[src/rtl/rns_rc_pkg.sv]
// Shared definitions for the 129/128/127 residue-to-binary converter:
// FSM state encoding and the moduli/range constants.
package rns_rc_pkg;

    typedef enum logic [2:0] {
        ST_IDLE = 3'd0,
        ST_ADD1 = 3'd1,
        ST_SUB  = 3'd2,
        ST_ADD2 = 3'd3,
        ST_DONE = 3'd4
    } rc_state_e;

    localparam int unsigned M1    = 129;
    localparam int unsigned M2    = 128;
    localparam int unsigned M3    = 127;
    localparam int unsigned MOD14 = 16383;
    localparam int unsigned XMAX  = 2097023;

    // width of the high part of X (everything above the mod-128 residue)
    localparam int unsigned T_W   = 14;

endpackage

[src/rtl/mod16383_add.sv]
// Combinational end-around-carry adder modulo 2^14-1. The +1 sum decides
// whether the carry wraps, which keeps 16383 from appearing as a result
// unless both operands are already 16383.
module mod16383_add
    import rns_rc_pkg::*;
(
    input  logic [T_W-1:0] p_i,
    input  logic [T_W-1:0] q_i,
    output logic [T_W-1:0] s_o
);

    logic [T_W-1:0] sum;
    logic [T_W:0]   sum_inc;

    assign sum     = p_i + q_i;
    assign sum_inc = {1'b0, p_i} + {1'b0, q_i} + {{T_W{1'b0}}, 1'b1};
    assign s_o     = sum_inc[T_W] ? sum_inc[T_W-1:0] : sum;

endmodule

[src/rtl/rns_rc_sched_129_128_127.sv]
// Residue {129,128,127} to binary converter. One mod-16383 adder and one
// 14-bit subtractor are time-shared over three cycles; the result is
// X = {t3, x2}. Optional input range flag is built only when
// RNS_RC_RANGE_CHECK_EN is defined; otherwise out_err is tied low.
//
//   state | meaning
//   IDLE  | waiting for a residue triple
//   ADD1  | t1 = a2 (+) a3
//   SUB   | t2 = a1 - x1 mod 2^14
//   ADD2  | t3 = t1 (+) t2
//   DONE  | result presented until taken; may accept the next triple
module rns_rc_sched_129_128_127
    import rns_rc_pkg::*;
#(
    parameter int CNT_W = 16
) (
    input  logic             clk,
    input  logic             rst_n,
    input  logic             in_valid,
    output logic             in_ready,
    input  logic [7:0]       x1,
    input  logic [6:0]       x2,
    input  logic [6:0]       x3,
    output logic             out_valid,
    input  logic             out_ready,
    output logic [20:0]      out,
    output logic             out_err,
    output logic [CNT_W-1:0] conv_count
);

    rc_state_e        state_q, state_d;
    logic [7:0]       x1_q;
    logic [6:0]       x2_q, x3_q;
    logic [T_W-1:0]   t1_q, t2_q, t3_q;
    logic [CNT_W-1:0] cnt_q;

    logic             accept;
    logic             retire;
    logic             bx;
    logic [T_W-1:0]   a1, a2, a3;
    logic [T_W-1:0]   sub_res;
    logic [T_W-1:0]   add_p, add_q, add_s;

    // in_ready is gated by rst_n so nothing is offered while reset is held
    assign in_ready  = rst_n && ((state_q == ST_IDLE) ||
                                 ((state_q == ST_DONE) && out_ready));
    assign accept    = in_valid && in_ready;
    assign out_valid = (state_q == ST_DONE);
    assign retire    = out_valid && out_ready;

    assign bx      = x1_q[7] ^ x1_q[0];
    assign a1      = {bx, x1_q[6:1], bx, x1_q[6:1]};
    assign a2      = {~x2_q, 7'h7F};
    assign a3      = {x3_q[0], x3_q[6:1], x3_q[0], x3_q[6:1]};
    assign sub_res = a1 - {6'd0, x1_q};

    // shared adder operands: coefficients in ADD1, partial sums otherwise
    always_comb begin
        add_p = t1_q;
        add_q = t2_q;
        if (state_q == ST_ADD1) begin
            add_p = a2;
            add_q = a3;
        end
    end

    mod16383_add u_add (
        .p_i (add_p),
        .q_i (add_q),
        .s_o (add_s)
    );

    // state register
    always_ff @(posedge clk or negedge rst_n) begin
        if (!rst_n) begin
            state_q <= ST_IDLE;
        end else begin
            state_q <= state_d;
        end
    end

    // next-state: fixed three-step walk, DONE waits for the consumer
    always_comb begin
        state_d = state_q;
        case (state_q)
            ST_IDLE: if (accept) state_d = ST_ADD1;
            ST_ADD1: state_d = ST_SUB;
            ST_SUB:  state_d = ST_ADD2;
            ST_ADD2: state_d = ST_DONE;
            ST_DONE: if (out_ready) state_d = accept ? ST_ADD1 : ST_IDLE;
            default: state_d = ST_IDLE;
        endcase
    end

    // operand capture and per-step result registers
    always_ff @(posedge clk or negedge rst_n) begin
        if (!rst_n) begin
            x1_q <= '0;
            x2_q <= '0;
            x3_q <= '0;
            t1_q <= '0;
            t2_q <= '0;
            t3_q <= '0;
        end else begin
            if (accept) begin
                x1_q <= x1;
                x2_q <= x2;
                x3_q <= x3;
            end
            if (state_q == ST_ADD1) t1_q <= add_s;
            if (state_q == ST_SUB)  t2_q <= sub_res;
            if (state_q == ST_ADD2) t3_q <= add_s;
        end
    end

    // retired-result counter, wraps naturally at 2^CNT_W
    always_ff @(posedge clk or negedge rst_n) begin
        if (!rst_n) begin
            cnt_q <= '0;
        end else if (retire) begin
            cnt_q <= cnt_q + {{(CNT_W-1){1'b0}}, 1'b1};
        end
    end

    assign out        = {t3_q, x2_q};
    assign conv_count = cnt_q;

`ifdef RNS_RC_RANGE_CHECK_EN
    logic err_q;

    // flag residues outside their modulus at accept time
    always_ff @(posedge clk or negedge rst_n) begin
        if (!rst_n) begin
            err_q <= 1'b0;
        end else if (accept) begin
            err_q <= (x1 > 8'd128) || (x3 == 7'd127);
        end
    end

    assign out_err = err_q;
`else
    assign out_err = 1'b0;
`endif

endmodule

[config.mk]
export PLATFORM = ihp-sg13g2
export DESIGN_NAME = rns_rc_sched_129_128_127
export DESIGN_NICKNAME = d
export VERILOG_FILES = /design/src/rtl/rns_rc_pkg.sv /design/src/rtl/mod16383_add.sv /design/src/rtl/rns_rc_sched_129_128_127.sv
export SDC_FILE = /design/constraint.sdc
export NUM_CORES = 1
export LEC_CHECK = 0
export ABC_AREA = 1
export BUFFER_PORTS_ARGS = -buffer_cell sg13g2_buf_2
export CORE_MARGIN = 20
export CORE_UTILIZATION = 47
export CTS_CLUSTER_DIAMETER = 150
export CTS_CLUSTER_SIZE = 6
export DETAILED_ROUTE_END_ITERATION = 12
export PLACE_DENSITY_LB_ADDON = 0.05
export SYNTH_ARGS = -nofsm -noshare
export SYNTH_HDL_FRONTEND = slang
export SYNTH_SLANG_ARGS = --single-unit
[constraint.sdc]
create_clock -name clk -period 5.8 [get_ports clk]
set_clock_uncertainty 0.2 [all_clocks]
set_input_delay 0.58 -clock clk [delete_from_list [all_inputs] [get_ports clk]]
set_output_delay 0.58 -clock clk [all_outputs]
set_load 0.01 [all_outputs]
Yosys cells after proc, flatten, opt, wreduce, memory -nomap -nowiden
Index checks and enable logic that the tools add are counted.
{"block": "word_totals", "in_bits": 26, "ff_bits": 83, "out_inout_bits": 40, "word_cells": 34}
{"block": "classes", "add_sub_neg": 5, "n_reduce_logical": 6, "mux": 7, "bitwise": 2, "n_eq_ne": 6}
{"cell": "14-bit two-way mux", "count": 3}
{"cell": "16-bit by 1-bit adder with 16-bit output, second input constant", "count": 1}
{"cell": "14-bit by 14-bit adder with 15-bit output", "count": 1}
{"cell": "15-bit by 1-bit adder with 15-bit output, second input constant", "count": 1}
{"cell": "3-bit case mux with 5 select lines", "count": 1}
{"cell": "14-bit adder", "count": 1}
{"cell": "14-bit by 8-bit subtractor with 14-bit output", "count": 1}
{"cell": "7-bit inverter", "count": 1}
{"cell": "3-bit by 2-bit equality test with 1-bit output, second input constant", "count": 2}
{"cell": "3-bit two-way mux", "count": 2}
{"cell": "3-bit by 1-bit equality test with 1-bit output, second input constant", "count": 1}
{"cell": "3-bit equality test, second input constant", "count": 1}
{"cell": "1-bit logical AND", "count": 3}
{"cell": "3-bit logical NOT", "count": 1}
{"cell": "2-bit by 1-bit inequality test with 1-bit output, second input constant", "count": 1}
{"cell": "2-bit inequality test, second input constant", "count": 1}
{"cell": "2-bit AND reduction", "count": 1}
{"cell": "1-bit logical OR", "count": 1}
{"cell": "1-bit two-way mux", "count": 1}
{"cell": "1-bit XOR", "count": 1}

Logic depth before layout (Yosys ltp)
Gate-level depths: netlist of the first run.
{"block": "depth", "ltp_word": 8, "ltp_mapped": 28, "mapped_depth_nobuf": 27}

Hierarchy
A second synthesis of the first run with hierarchy kept.
{"block": "unflattened", "hier_cells": 572, "hier_area_um2": 8327.9}
{"mod": "rns_rc_sched_129_128_127", "seq_area_each_um2": 4066.1, "n_inst": 1, "area_per_inst_um2": 6950.7, "cells_each": 417}
{"mod": "mod16383_add", "seq_area_each_um2": 0.0, "n_inst": 1, "area_per_inst_um2": 1377.1, "cells_each": 155}

Worst setup path before layout of the first run
No wires, ideal clock.
{"block": "synth_path", "path_type": "register to register", "from": "register state_q[0]", "to": "register t1_q[13]", "stages_incl_launch_ff": 28, "period_less_slack_ps": 2085, "setup_time_ps": 118, "path_buffers": 1, "t_required_ps": 5482, "setup_slack_ps": 3715, "arrival_ps": 1767, "cell_sequence": "dfrbpq_1 -> inv_4 -> nor3_2 -> buf_8 -> nor2_1 -> nor2_2 -> nand2_2 -> nand2_2 -> nor2_2 -> nand2_1 -> nand2_1 -> nor2_2 -> nand2_2 -> nand2_2 -> nand2_2 -> nand2_2 -> nand3_1 -> nand3_1 -> nand2_2 -> nand2_2 -> nand2_2 -> nand2_2 -> nand2_2 -> nand2_2 -> nand2_1 -> nand2_2 -> nand3_1 -> nand2_1"}
{"block": "synth_between", "elab_chain_len": 5, "elab_cells_between_ends": 7, "classes_between": "add/sub: 3; eq/ne: 1; mux: 3"}
{"element": "from (decl)", "line_no": "rns_rc_sched_129_128_127.sv:31", "source": "rc_state_e state_q, state_d;"}
{"element": "from (signal assigned)", "line_no": "rns_rc_sched_129_128_127.sv:78", "source": "state_q <= state_d;"}
{"element": "3-bit by 1-bit equality test with 1-bit output *", "line_no": "rns_rc_sched_129_128_127.sv:61, rns_rc_sched_129_128_127.sv:110"}
{"element": "14-bit two-way mux", "line_no": "rns_rc_sched_129_128_127.sv:61", "source": "if (state_q == ST_ADD1) begin"}
{"element": "14-bit by 14-bit adder with 15-bit output", "line_no": "mod16383_add.sv:16", "source": "assign sum_inc = {1'b0, p_i} + {1'b0, q_i} + {{T_W{1'b0}}, 1'b1};"}
{"element": "15-bit by 1-bit adder with 15-bit output", "line_no": "mod16383_add.sv:16"}
{"element": "14-bit two-way mux", "line_no": "mod16383_add.sv:17", "source": "assign s_o = sum_inc[T_W] ? sum_inc[T_W-1:0] : sum;"}
{"element": "to (signal assigned)", "line_no": "rns_rc_sched_129_128_127.sv:110", "source": "if (state_q == ST_ADD1) t1_q <= add_s;"}
{"element": "to (decl)", "line_no": "rns_rc_sched_129_128_127.sv:34", "source": "logic [T_W-1:0] t1_q, t2_q, t3_q;"}
Mark *: on every way between the ends. The rest lies on a longest branch, timed or not.
A chain may end at the register's enable or synchronous reset.

Worst setup path in the final report of the first run
{"block": "layout_path", "from": "register state_q[1]", "to": "register t1_q[11]"}
The elaborated chain is that of the path after synthesis.

==> results by group, run 1 <==
Synthesis
  – Register area share after synthesis: 47.0%
  – Synthesized area per cell: 14.3 um^2
  – Synth Register Bits: 83
  – Synth warnings: 1
  – Ys flop type: dfrbpq_1
  – Synth cell types: 33
  – Area of the mapped netlist: 0.00866 mm^2
  – Synth Instances: 605
  – Syn nets: around 630

Worst setup path
  – Kind of critical path: flip-flop to flip-flop
  – CP max stage cell: dfrbpq_1
  – Crit-path max cell delay: approximately 0.23 ns
  – Max Fanout on Critical Path: 8
  – Crit. End Element: flip-flop
  – Crit start category: flip-flop
  – Crit path required time: 5.82 ns
  – Cell mode on critical path: nand2_2
  – WP buf/inv: 3
  – Crit path DAT: ~2.7 ns
  – Crit path max-delay family: simple AND/OR/NAND/NOR gates

Floorplan
  – Die area: 0.0309 mm^2
  – Die Y: 176 um
  – Initial Utilization: between 40 and 50%
  – Core area: 0.0179 mm^2
  – Tap cell count: 0
  – Row count: 35
  – Ports: 66
  – Die Wd: 176 um

Place
  – DP HPWL: 13.7 mm
  – Port Buffers: between 60 and 70
  – Gpl congestion: 0.492

Cells and area
  – N_diodes: 0
  – Register Area: 0.00407 mm^2
  – Fill cells: 1067
  – Area Growth Syn to Fin: 12.6%
  – Share of post-route cells with drive strength above 1: 18.6%
  – Area of the multi-input gates: 0.00395 mm^2
  – Layout Nets: ~730

Timing
  – RSZ-0062 raised after global routing: false
  – Max-fanout violation count: 1
  – Final Hold Fails: 0
  – Setup tns final: 0 ns
  – Worst-Margin Slew: 0.483 ns
  – Max_slew headroom: between 80% and 90%
  – Final Setup Violations: 0
  – Tmin final: 2.73 ns
  – Fmax: 367 MHz
  – Final Max Tran Viols: 0
  – Final Cycle Share: 47.0%

Clock network
  – # resized after CTS: 0
  – Number of CTS-inserted buffers: 17
  – Clock sink count: 83
  – Worst-skew pair later-pin latency: between 0.3 and 0.4 ns
  – CTS tree: built
  – Hold Buf Count CTS: 0
  – Clk buf depth: 2
  – Clk slew on worst S/H paths: 0.04 ns
  – H-tree depth: 4
  – Post-CTS Setup Bufs: 0
  – Clk root buf: buf_4

GRT
  – Vias in the first global route: between 4000 and 5000
  – Largest net degree at the start of global routing: 17
  – Initial antenna violation count: 0
  – Grt ovf: 0
  – First-pass GRT wire length: 26.7 mm
  – Gr usage total: 7.57%

Detailed routing
  – Post-route ant nets: 0
  – DR iter-0 viols: 176
  – Total number of vias: 4107
  – Post-Route WL: 16.9 mm
  – Pre-antenna DRT Iters: 4
  – Metal4 WL: 472 um
  – Metal3 Wirelength: 7.51 mm
  – Remaining DRCs: 0
  – Post-detailed-route wirelength per cell: roughly 24 um
  – Metal2 Wirelength: 8.90 mm
  – DR vias/cell: about 5.8

Job
  – Max-cap violations: 0

Outcome
  – Failing checks: max-fanout violations
  – Status: complete, but fails checks

Hold path
  – HP Class: flip-flop to flip-flop
[path summary, 6_finish.rpt]
kind / from / end / slack, ns / cells past startpoint
setup / recovery: state_q[1] / t1_q[11] / 3.07 / 28
hold / removal: conv_count[15] / conv_count[15] / 0.07 / 1
setup reg to reg: state_q[1] / t1_q[11] / 3.07 / 28
hold reg to reg: conv_count[15] / conv_count[15] / 0.07 / 1
max in group asynchronous: rst_n / t3_q[7] / 4.06 / 5
min in group asynchronous: rst_n / conv_count[15] / 0.29 / 1
[cell usage after synthesis, types with 11 or more instances]
library cell / number / area [um^2]
nand3_1: 27 / 245
nand2_2: 29 / 316
buf_1: 13 / 94.3
xnor2_1: 20 / 290
nor2_2: 12 / 131
inv_1: 74 / 403
o21ai_1: 30 / 272
nand2_1: 90 / 653
dfrbpq_1: 83 / 4070
nor2_1: 88 / 639
a21oi_1: 56 / 508
nor2b_1: 11 / 99.8
[routing by layer]
metal | GRT usage [%] | vias to the layer above | share of wire, %
Metal2 | 18.9 | 1841 | 53
Metal4 | 0.103 | 0 | 2.8
Metal3 | 12.1 | 76 | 44
Metal1 | - | 2190 | -
Metal5 | 0 | - | 0
[layout by cell type, fill, tap and decap left out, types with 5 or more instances in the layout]
cell type / count
nand2_1: 90
nor2_1: 88
inv_1: 87
dfrbpq_1: 83
buf_2: 64
a21oi_1: 56
buf_1: 34
o21ai_1: 30
nand2_2: 29
nand3_1: 27
xnor2_1: 20
buf_8: 16
nor2_2: 12
nor2b_1: 11
xor2_1: 10
mux2_1: 10
nand2b_1: 9
nor3_1: 8
a21o_1: 5
[state kept, by name, indices dropped and copies added (netlist names)]
| signal | count |
|---|---|
| x2_q | 7 |
| t3_q | 14 |
| conv_count | 16 |
| x1_q | 8 |
| t2_q | 14 |
| state_q | 3 |
| t1_q | 14 |
| x3_q | 7 |
[metrics by stage]
step	hold WS (ns)	area (um^2)	setup slack [ns]	util, %	std cells
2_1_floorplan	0.0687	8660	3.72	-	605
3_3_place_gp	0.0648	9280	3.19	51.8	684
3_5_place_dp	0.0695	9280	3.09	51.8	684
4_1_cts	0.0760	9750	3.10	54.4	714
5_1_grt	0.0821	9750	2.83	54.4	714
6_report	0.0727	9750	3.07	54.4	714
[cell families (layout without fill, tap and decap cells)]
family / after synthesis / in the layout / share of synthesized area, %
compound gates: 100 / 100 / 11.1
xor+xnor: 30 / 30 / 5.03
buf+inv: 96 / 205 / 7.38
flops: 83 / 83 / 47.0
mux: 10 / 10 / 2.10
other cells: 1 / 1 / 0.0838
simple gates: 285 / 285 / 27.4
[area by class of cell]
type | count | area share [%]
Clock buffer | 17 | 4.02
Clock inverter | 13 | 0.726
Inverter | 77 | 4.47
Multi-Input combinational cell | 425 | 40.5
Sequential cell | 83 | 41.7
Tie cell | 1 | 0.0745
Timing Repair Buffer | 98 | 8.49
Power of run 1 is not shown: default switching activity piles up to over one toggle a cycle in this logic, so the estimate is an artifact.
==> inputs of run 2 (changes only) <==
Clock period 5.8 ns to 2.22 ns, I/O delays scaled along.
==> run 2 against run 1 <==
The flow finishes with violations (max-fanout violations, negative setup slack). Critical endpoint is now t1_q[13]. Critical path type unchanged. Cell count increased by 16%. Via count increased by 9.9%. Sequential cell count stayed put.
==> results by group, run 2 (same netlist as run 1, synthesis figures left out) <==
Outcome
  – Status: complete, but fails checks
  – Failing checks: max-fanout violations, negative setup slack

Cells and area
  – Area of the multi-input gates: 0.00402 mm^2
  – Most common cell after layout, fill and taps aside: buf_1
  – Fill cells: 1003
  – Fin util: 61.4%
  – Leading cell types in the layout, fill and taps excluded: buf_1, inv_1, nor2_1, dfrbpq_1, nand2_1
  – N_diodes: 0
  – Register Area: 0.00407 mm^2
  – Area Growth Syn to Fin: 27.0%
  – Max FFs per register: 16
  – Share of post-route cells with drive strength above 1: 20.6%
  – Layout Nets: about 850

Worst setup path
  – R2R Setup Slk: -0.07 ns
  – Crit path required time: 2.25 ns
  – Crit-path max cell delay: 0.18 ns
  – R2R depth: 28
  – WP buf/inv: 4
  – Crit path launch: state_q[0]
  – CP max stage cell: dfrbpq_1
  – Crit. End Element: flip-flop
  – Crit path DAT: 2.32 ns
  – Crit path max-delay family: simple AND/OR/NAND/NOR gates
  – Max Fanout on Critical Path: 7
  – Cell mode on critical path: nand2_2
  – Kind of critical path: flip-flop to flip-flop
  – Worst R2R Start: state_q[0]
  – Reg-to-Reg End: t1_q[13]
  – Crit start category: flip-flop

Place
  – Gpl congestion: 0.487
  – Pre-CTS setup slack: -0.100 ns
  – Port Buffers: between 60 and 70
  – DP HPWL: about 14 mm

Timing
  – Final Max Tran Viols: 0
  – Worst-Margin Slew: 0.375 ns
  – RSZ-0062 raised after global routing: true
  – Final Hold Fails: 0
  – Final Setup Violations: 20
  – Max_slew headroom: 85.0%
  – Setup tns final: -0.541 ns
  – Fmax: 436 MHz
  – Tmin final: 2.29 ns
  – Setup ws final: -0.0726 ns
  – Max-fanout violation count: 1
  – Final Cycle Share: 103%

Floorplan
  – Die Y: 176 um
  – Ports: 66
  – Die Wd: 176 um
  – Die area: around 0.031 mm^2
  – Core area: about 0.018 mm^2
  – Row count: 35
  – Tap cell count: 0
  – Initial Utilization: between 40% and 50%

GRT
  – Gr usage total: 8.01%
  – Grt ovf: 0
  – Grt Metal3 use: 12.8%
  – Largest net degree at the start of global routing: 17
  – Initial antenna violation count: 0
  – First-pass GRT wire length: 28.5 mm
  – Grt peak-use layer: Metal2
  – Vias in the first global route: 4599
  – Metal2 global-route usage: about 20%
  – Metal4 Use GR: 0%

Clock network
  – Clk buf depth: 2
  – Clk slew on worst S/H paths: 0.04 ns
  – Clock sink count: 83
  – H-tree depth: 4
  – CTS tree: built
  – Worst-skew pair later-pin latency: around 0.34 ns
  – Clk root buf: buf_4
  – Number of CTS-inserted buffers: 17

Detailed routing
  – Post-detailed-route wirelength per cell: ~22 um
  – Remaining DRCs: 0
  – DR vias/cell: 5.43
  – Pre-antenna DRT Iters: 4
  – Post-Route WL: 18.0 mm
  – DR iter-0 viols: 282
  – Total number of vias: 4514
  – Post-route ant nets: 0

Hold path
  – Hold Startpoint: in_valid
  – Worst hold stages: 4
  – Worst min-delay path endpoint: x3_q[0]
  – HP Class: input port to flip-flop

Job
  – Max-cap violations: 0
run 2: stage by stage:
stage,cell area (um^2),hold WS (ns),instances
2_1_floorplan,8660,0.0687,605
3_3_place_gp,9840,0.0658,754
3_5_place_dp,9840,0.0871,754
4_1_cts,10900,0.0434,825
5_1_grt,11000,0.0687,831
6_report,11000,0.0444,831
run 2: worst register-to-register path: cells and delay by family, from the launching register on:
| family | cells | stage delay, ns |
|---|---|---|
| and+or+nand+nor | 24 | 1.49 |
| buffers and inverters | 4 | 0.33 |
| DFF | 1 | 0.18 |
run 2: what timing repair did:
action	CTS	global route
setup buffers	17	10
hold endpoints to repair	29	0
setup endpoints to repair	18	29
resized for setup	21	12
hold buffers	24	0
pin swaps	13	23
run 2: worst max path at each step:
stage	endpoint	slack (ns)	cells after the start
3_5_place_dp	t3_q[7]	-0.10	25
5_1_grt	t1_q[13]	-0.26	28
6_report	t1_q[13]	-0.07	28
4_1_cts	t3_q[7]	-0.05	25
2_1_floorplan	t1_q[13]	0.14	27
3_3_place_gp	t3_q[7]	-0.01	25
run 2: final cells by class:
cell class                      instances  area share, %
Tie cell                                1         0.0660
Inverter                               77           3.98
Timing Repair Buffer                  215           18.2
Clock inverter                         13          0.643
Clock buffer                           17           3.56
Multi-Input combinational cell        425           36.6
Sequential cell                        83           37.0
run 2: layer usage:
layer	wire length (um)	share of wire, %
Metal3	7900	44
Metal4	341	1.9
Metal2	9760	54
Metal5	0	0
Power of run 2 is left out for the same reason.
==> inputs of run 3 (changes only) <==
Settings changed: MAX_ROUTING_LAYER set to Metal4.
==> run 3 against run 2 <==
The run still ends with max-fanout violations, negative setup slack unresolved. Worst hold slack improved by 0.0053 ns. Die area stayed put. Critical path depth unchanged. Cell count did not move.
==> results by group, run 3 (same netlist as run 1, synthesis figures left out) <==
Timing
  – Max_slew headroom: a little over four fifths
  – Fmax: 435 MHz
  – Final Cycle Share: 104%
  – Setup ws final: -0.0783 ns
  – Final Max Tran Viols: 0
  – Final Setup Violations: 19
  – Tmin final: 2.30 ns
  – Max-fanout violation count: 1
  – Final Hold Fails: 0
  – Worst-Margin Slew: 0.390 ns
  – RSZ-0062 raised after global routing: true

Worst setup path
  – Crit path DAT: approximately 2.3 ns
  – Max Fanout on Critical Path: 7
  – Kind of critical path: flip-flop to flip-flop
  – R2R Setup Slk: -0.08 ns
  – Crit start category: flip-flop
  – Reg-to-Reg End: t1_q[13]
  – Crit. End Element: flip-flop
  – CP max stage cell: dfrbpq_1
  – Cell mode on critical path: nand2_2
  – Crit-path max cell delay: between 0.15 and 0.2 ns
  – R2R depth: 28
  – Crit path required time: roughly 2.2 ns
  – Worst R2R Start: state_q[0]

Cells and area
  – Leading cell types in the layout, fill and taps excluded: buf_1, inv_1, nor2_1, dfrbpq_1, nand2_1
  – Most common cell after layout, fill and taps aside: buf_1
  – Fill cells: around 1000
  – Max FFs per register: 16
  – Fin util: 61.4%
  – N_diodes: 0
  – Share of post-route cells with drive strength above 1: 20.6%
  – Area Growth Syn to Fin: 27.0%
  – Layout Nets: about 850

Detailed routing
  – Total number of vias: 4504
  – DR vias/cell: 5.42
  – DR iter-0 viols: 223
  – Post-detailed-route wirelength per cell: 21.7 um
  – Remaining DRCs: 0
  – Post-route ant nets: 0
  – Post-Route WL: 18.0 mm
  – Pre-antenna DRT Iters: 4

Clock network
  – Clock sink count: 83
  – Clk root buf: buf_4
  – H-tree depth: 4
  – Clk buf depth: 2
  – Clk slew on worst S/H paths: 0.04 ns
  – Number of CTS-inserted buffers: 17
  – Worst-skew pair later-pin latency: 0.34 ns
  – CTS tree: built

GRT
  – Grt ovf: 0
  – First-pass GRT wire length: approximately 29 mm
  – Largest net degree at the start of global routing: 17
  – Vias in the first global route: 4612
  – Initial antenna violation count: 0
  – Gr usage total: between 10% and 20%

Place
  – Port Buffers: 64
  – Gpl congestion: 0.603
  – DP HPWL: between 10 and 15 mm

Hold path
  – Worst min-delay path endpoint: x3_q[0]
  – Worst hold stages: 4
  – Hold Startpoint: in_valid
  – HP Class: input port to flip-flop

Floorplan
  – Row count: 35
  – Tap cell count: 0
  – Die Y: 176 um
  – Die Wd: 176 um
  – Core area: 0.0179 mm^2
  – Initial Utilization: 48.3%
  – Ports: between 60 and 70
  – Die area: just over 0.03 mm^2

Outcome
  – Status: complete, but fails checks
  – Failing checks: max-fanout violations, negative setup slack

Job
  – Max-cap violations: 0
==> run 3: cell counts in the layout (fill, tap and decap cells not counted) <==
No cell type changed its count.
==> run 3: how the worst max path moves through the flow <==
stage / start / end / slack, ns / depth (start not counted)
2_1_floorplan: state_q[0] / t1_q[13] / 0.14 / 27
3_5_place_dp: state_q[2] / t3_q[7] / -0.10 / 25
5_1_grt: state_q[0] / t1_q[13] / -0.26 / 28
4_1_cts: state_q[0] / t3_q[7] / -0.05 / 25
6_report: state_q[0] / t1_q[13] / -0.08 / 28
3_3_place_gp: state_q[1] / t3_q[7] / -0.01 / 25
==> run 3: worst max-delay path: cells and delay by family, from the launching register on <==
family                 cells  cell delay (ns)
buffers and inverters      4             0.33
flip-flops                 1             0.18
AND/OR/NAND/NOR           24             1.48
==> run 3: timing repair <==
item,CTS,global route
cloned,0,0
pin swaps,13,23
endpoints found under the setup margin,18,29
endpoints found under the hold margin,29,0
setup buffers,17,10
gates resized for setup,21,12
hold buffers,24,0
==> run 3: layout make-up <==
| cell class | instances | area [um^2] | share of cell area (%) |
|---|---|---|---|
| timing repair buffer | 215 | 2000 | 18.2 |
| multi-input combinational | 425 | 4020 | 36.6 |
| inverter | 77 | 437 | 3.98 |
| sequential | 83 | 4070 | 37.0 |
| clock buffer | 17 | 392 | 3.56 |
| clock inverter | 13 | 70.8 | 0.643 |
| tie | 1 | 7.26 | 0.0660 |
==> run 3: metrics by stage <==
stage,setup TNS [ns],instances,hold WS (ns),cell area [um^2],worst slack [ns]
detailed placement,-0.927,754,0.0871,9840,-0.100
CTS,-0.222,825,0.0434,10900,-0.0496
global placement,-0.0182,754,0.0658,9840,-0.0130
finish,-0.578,831,0.0497,11000,-0.0783
floorplan,0,605,0.0687,8660,0.135
global route,-4.98,831,0.0687,11000,-0.263
==> run 3: routing by layer <==
metal | track usage (%) | routed length (um) | vias up
Metal3 | 12.8 | 7920 | 67
Metal1 | - | - | 2431
Metal4 | 0 | 304 | 0
Metal5 | - | 0 | -
Metal2 | 20.1 | 9780 | 2006
Power of run 3 is left out for the same reason.
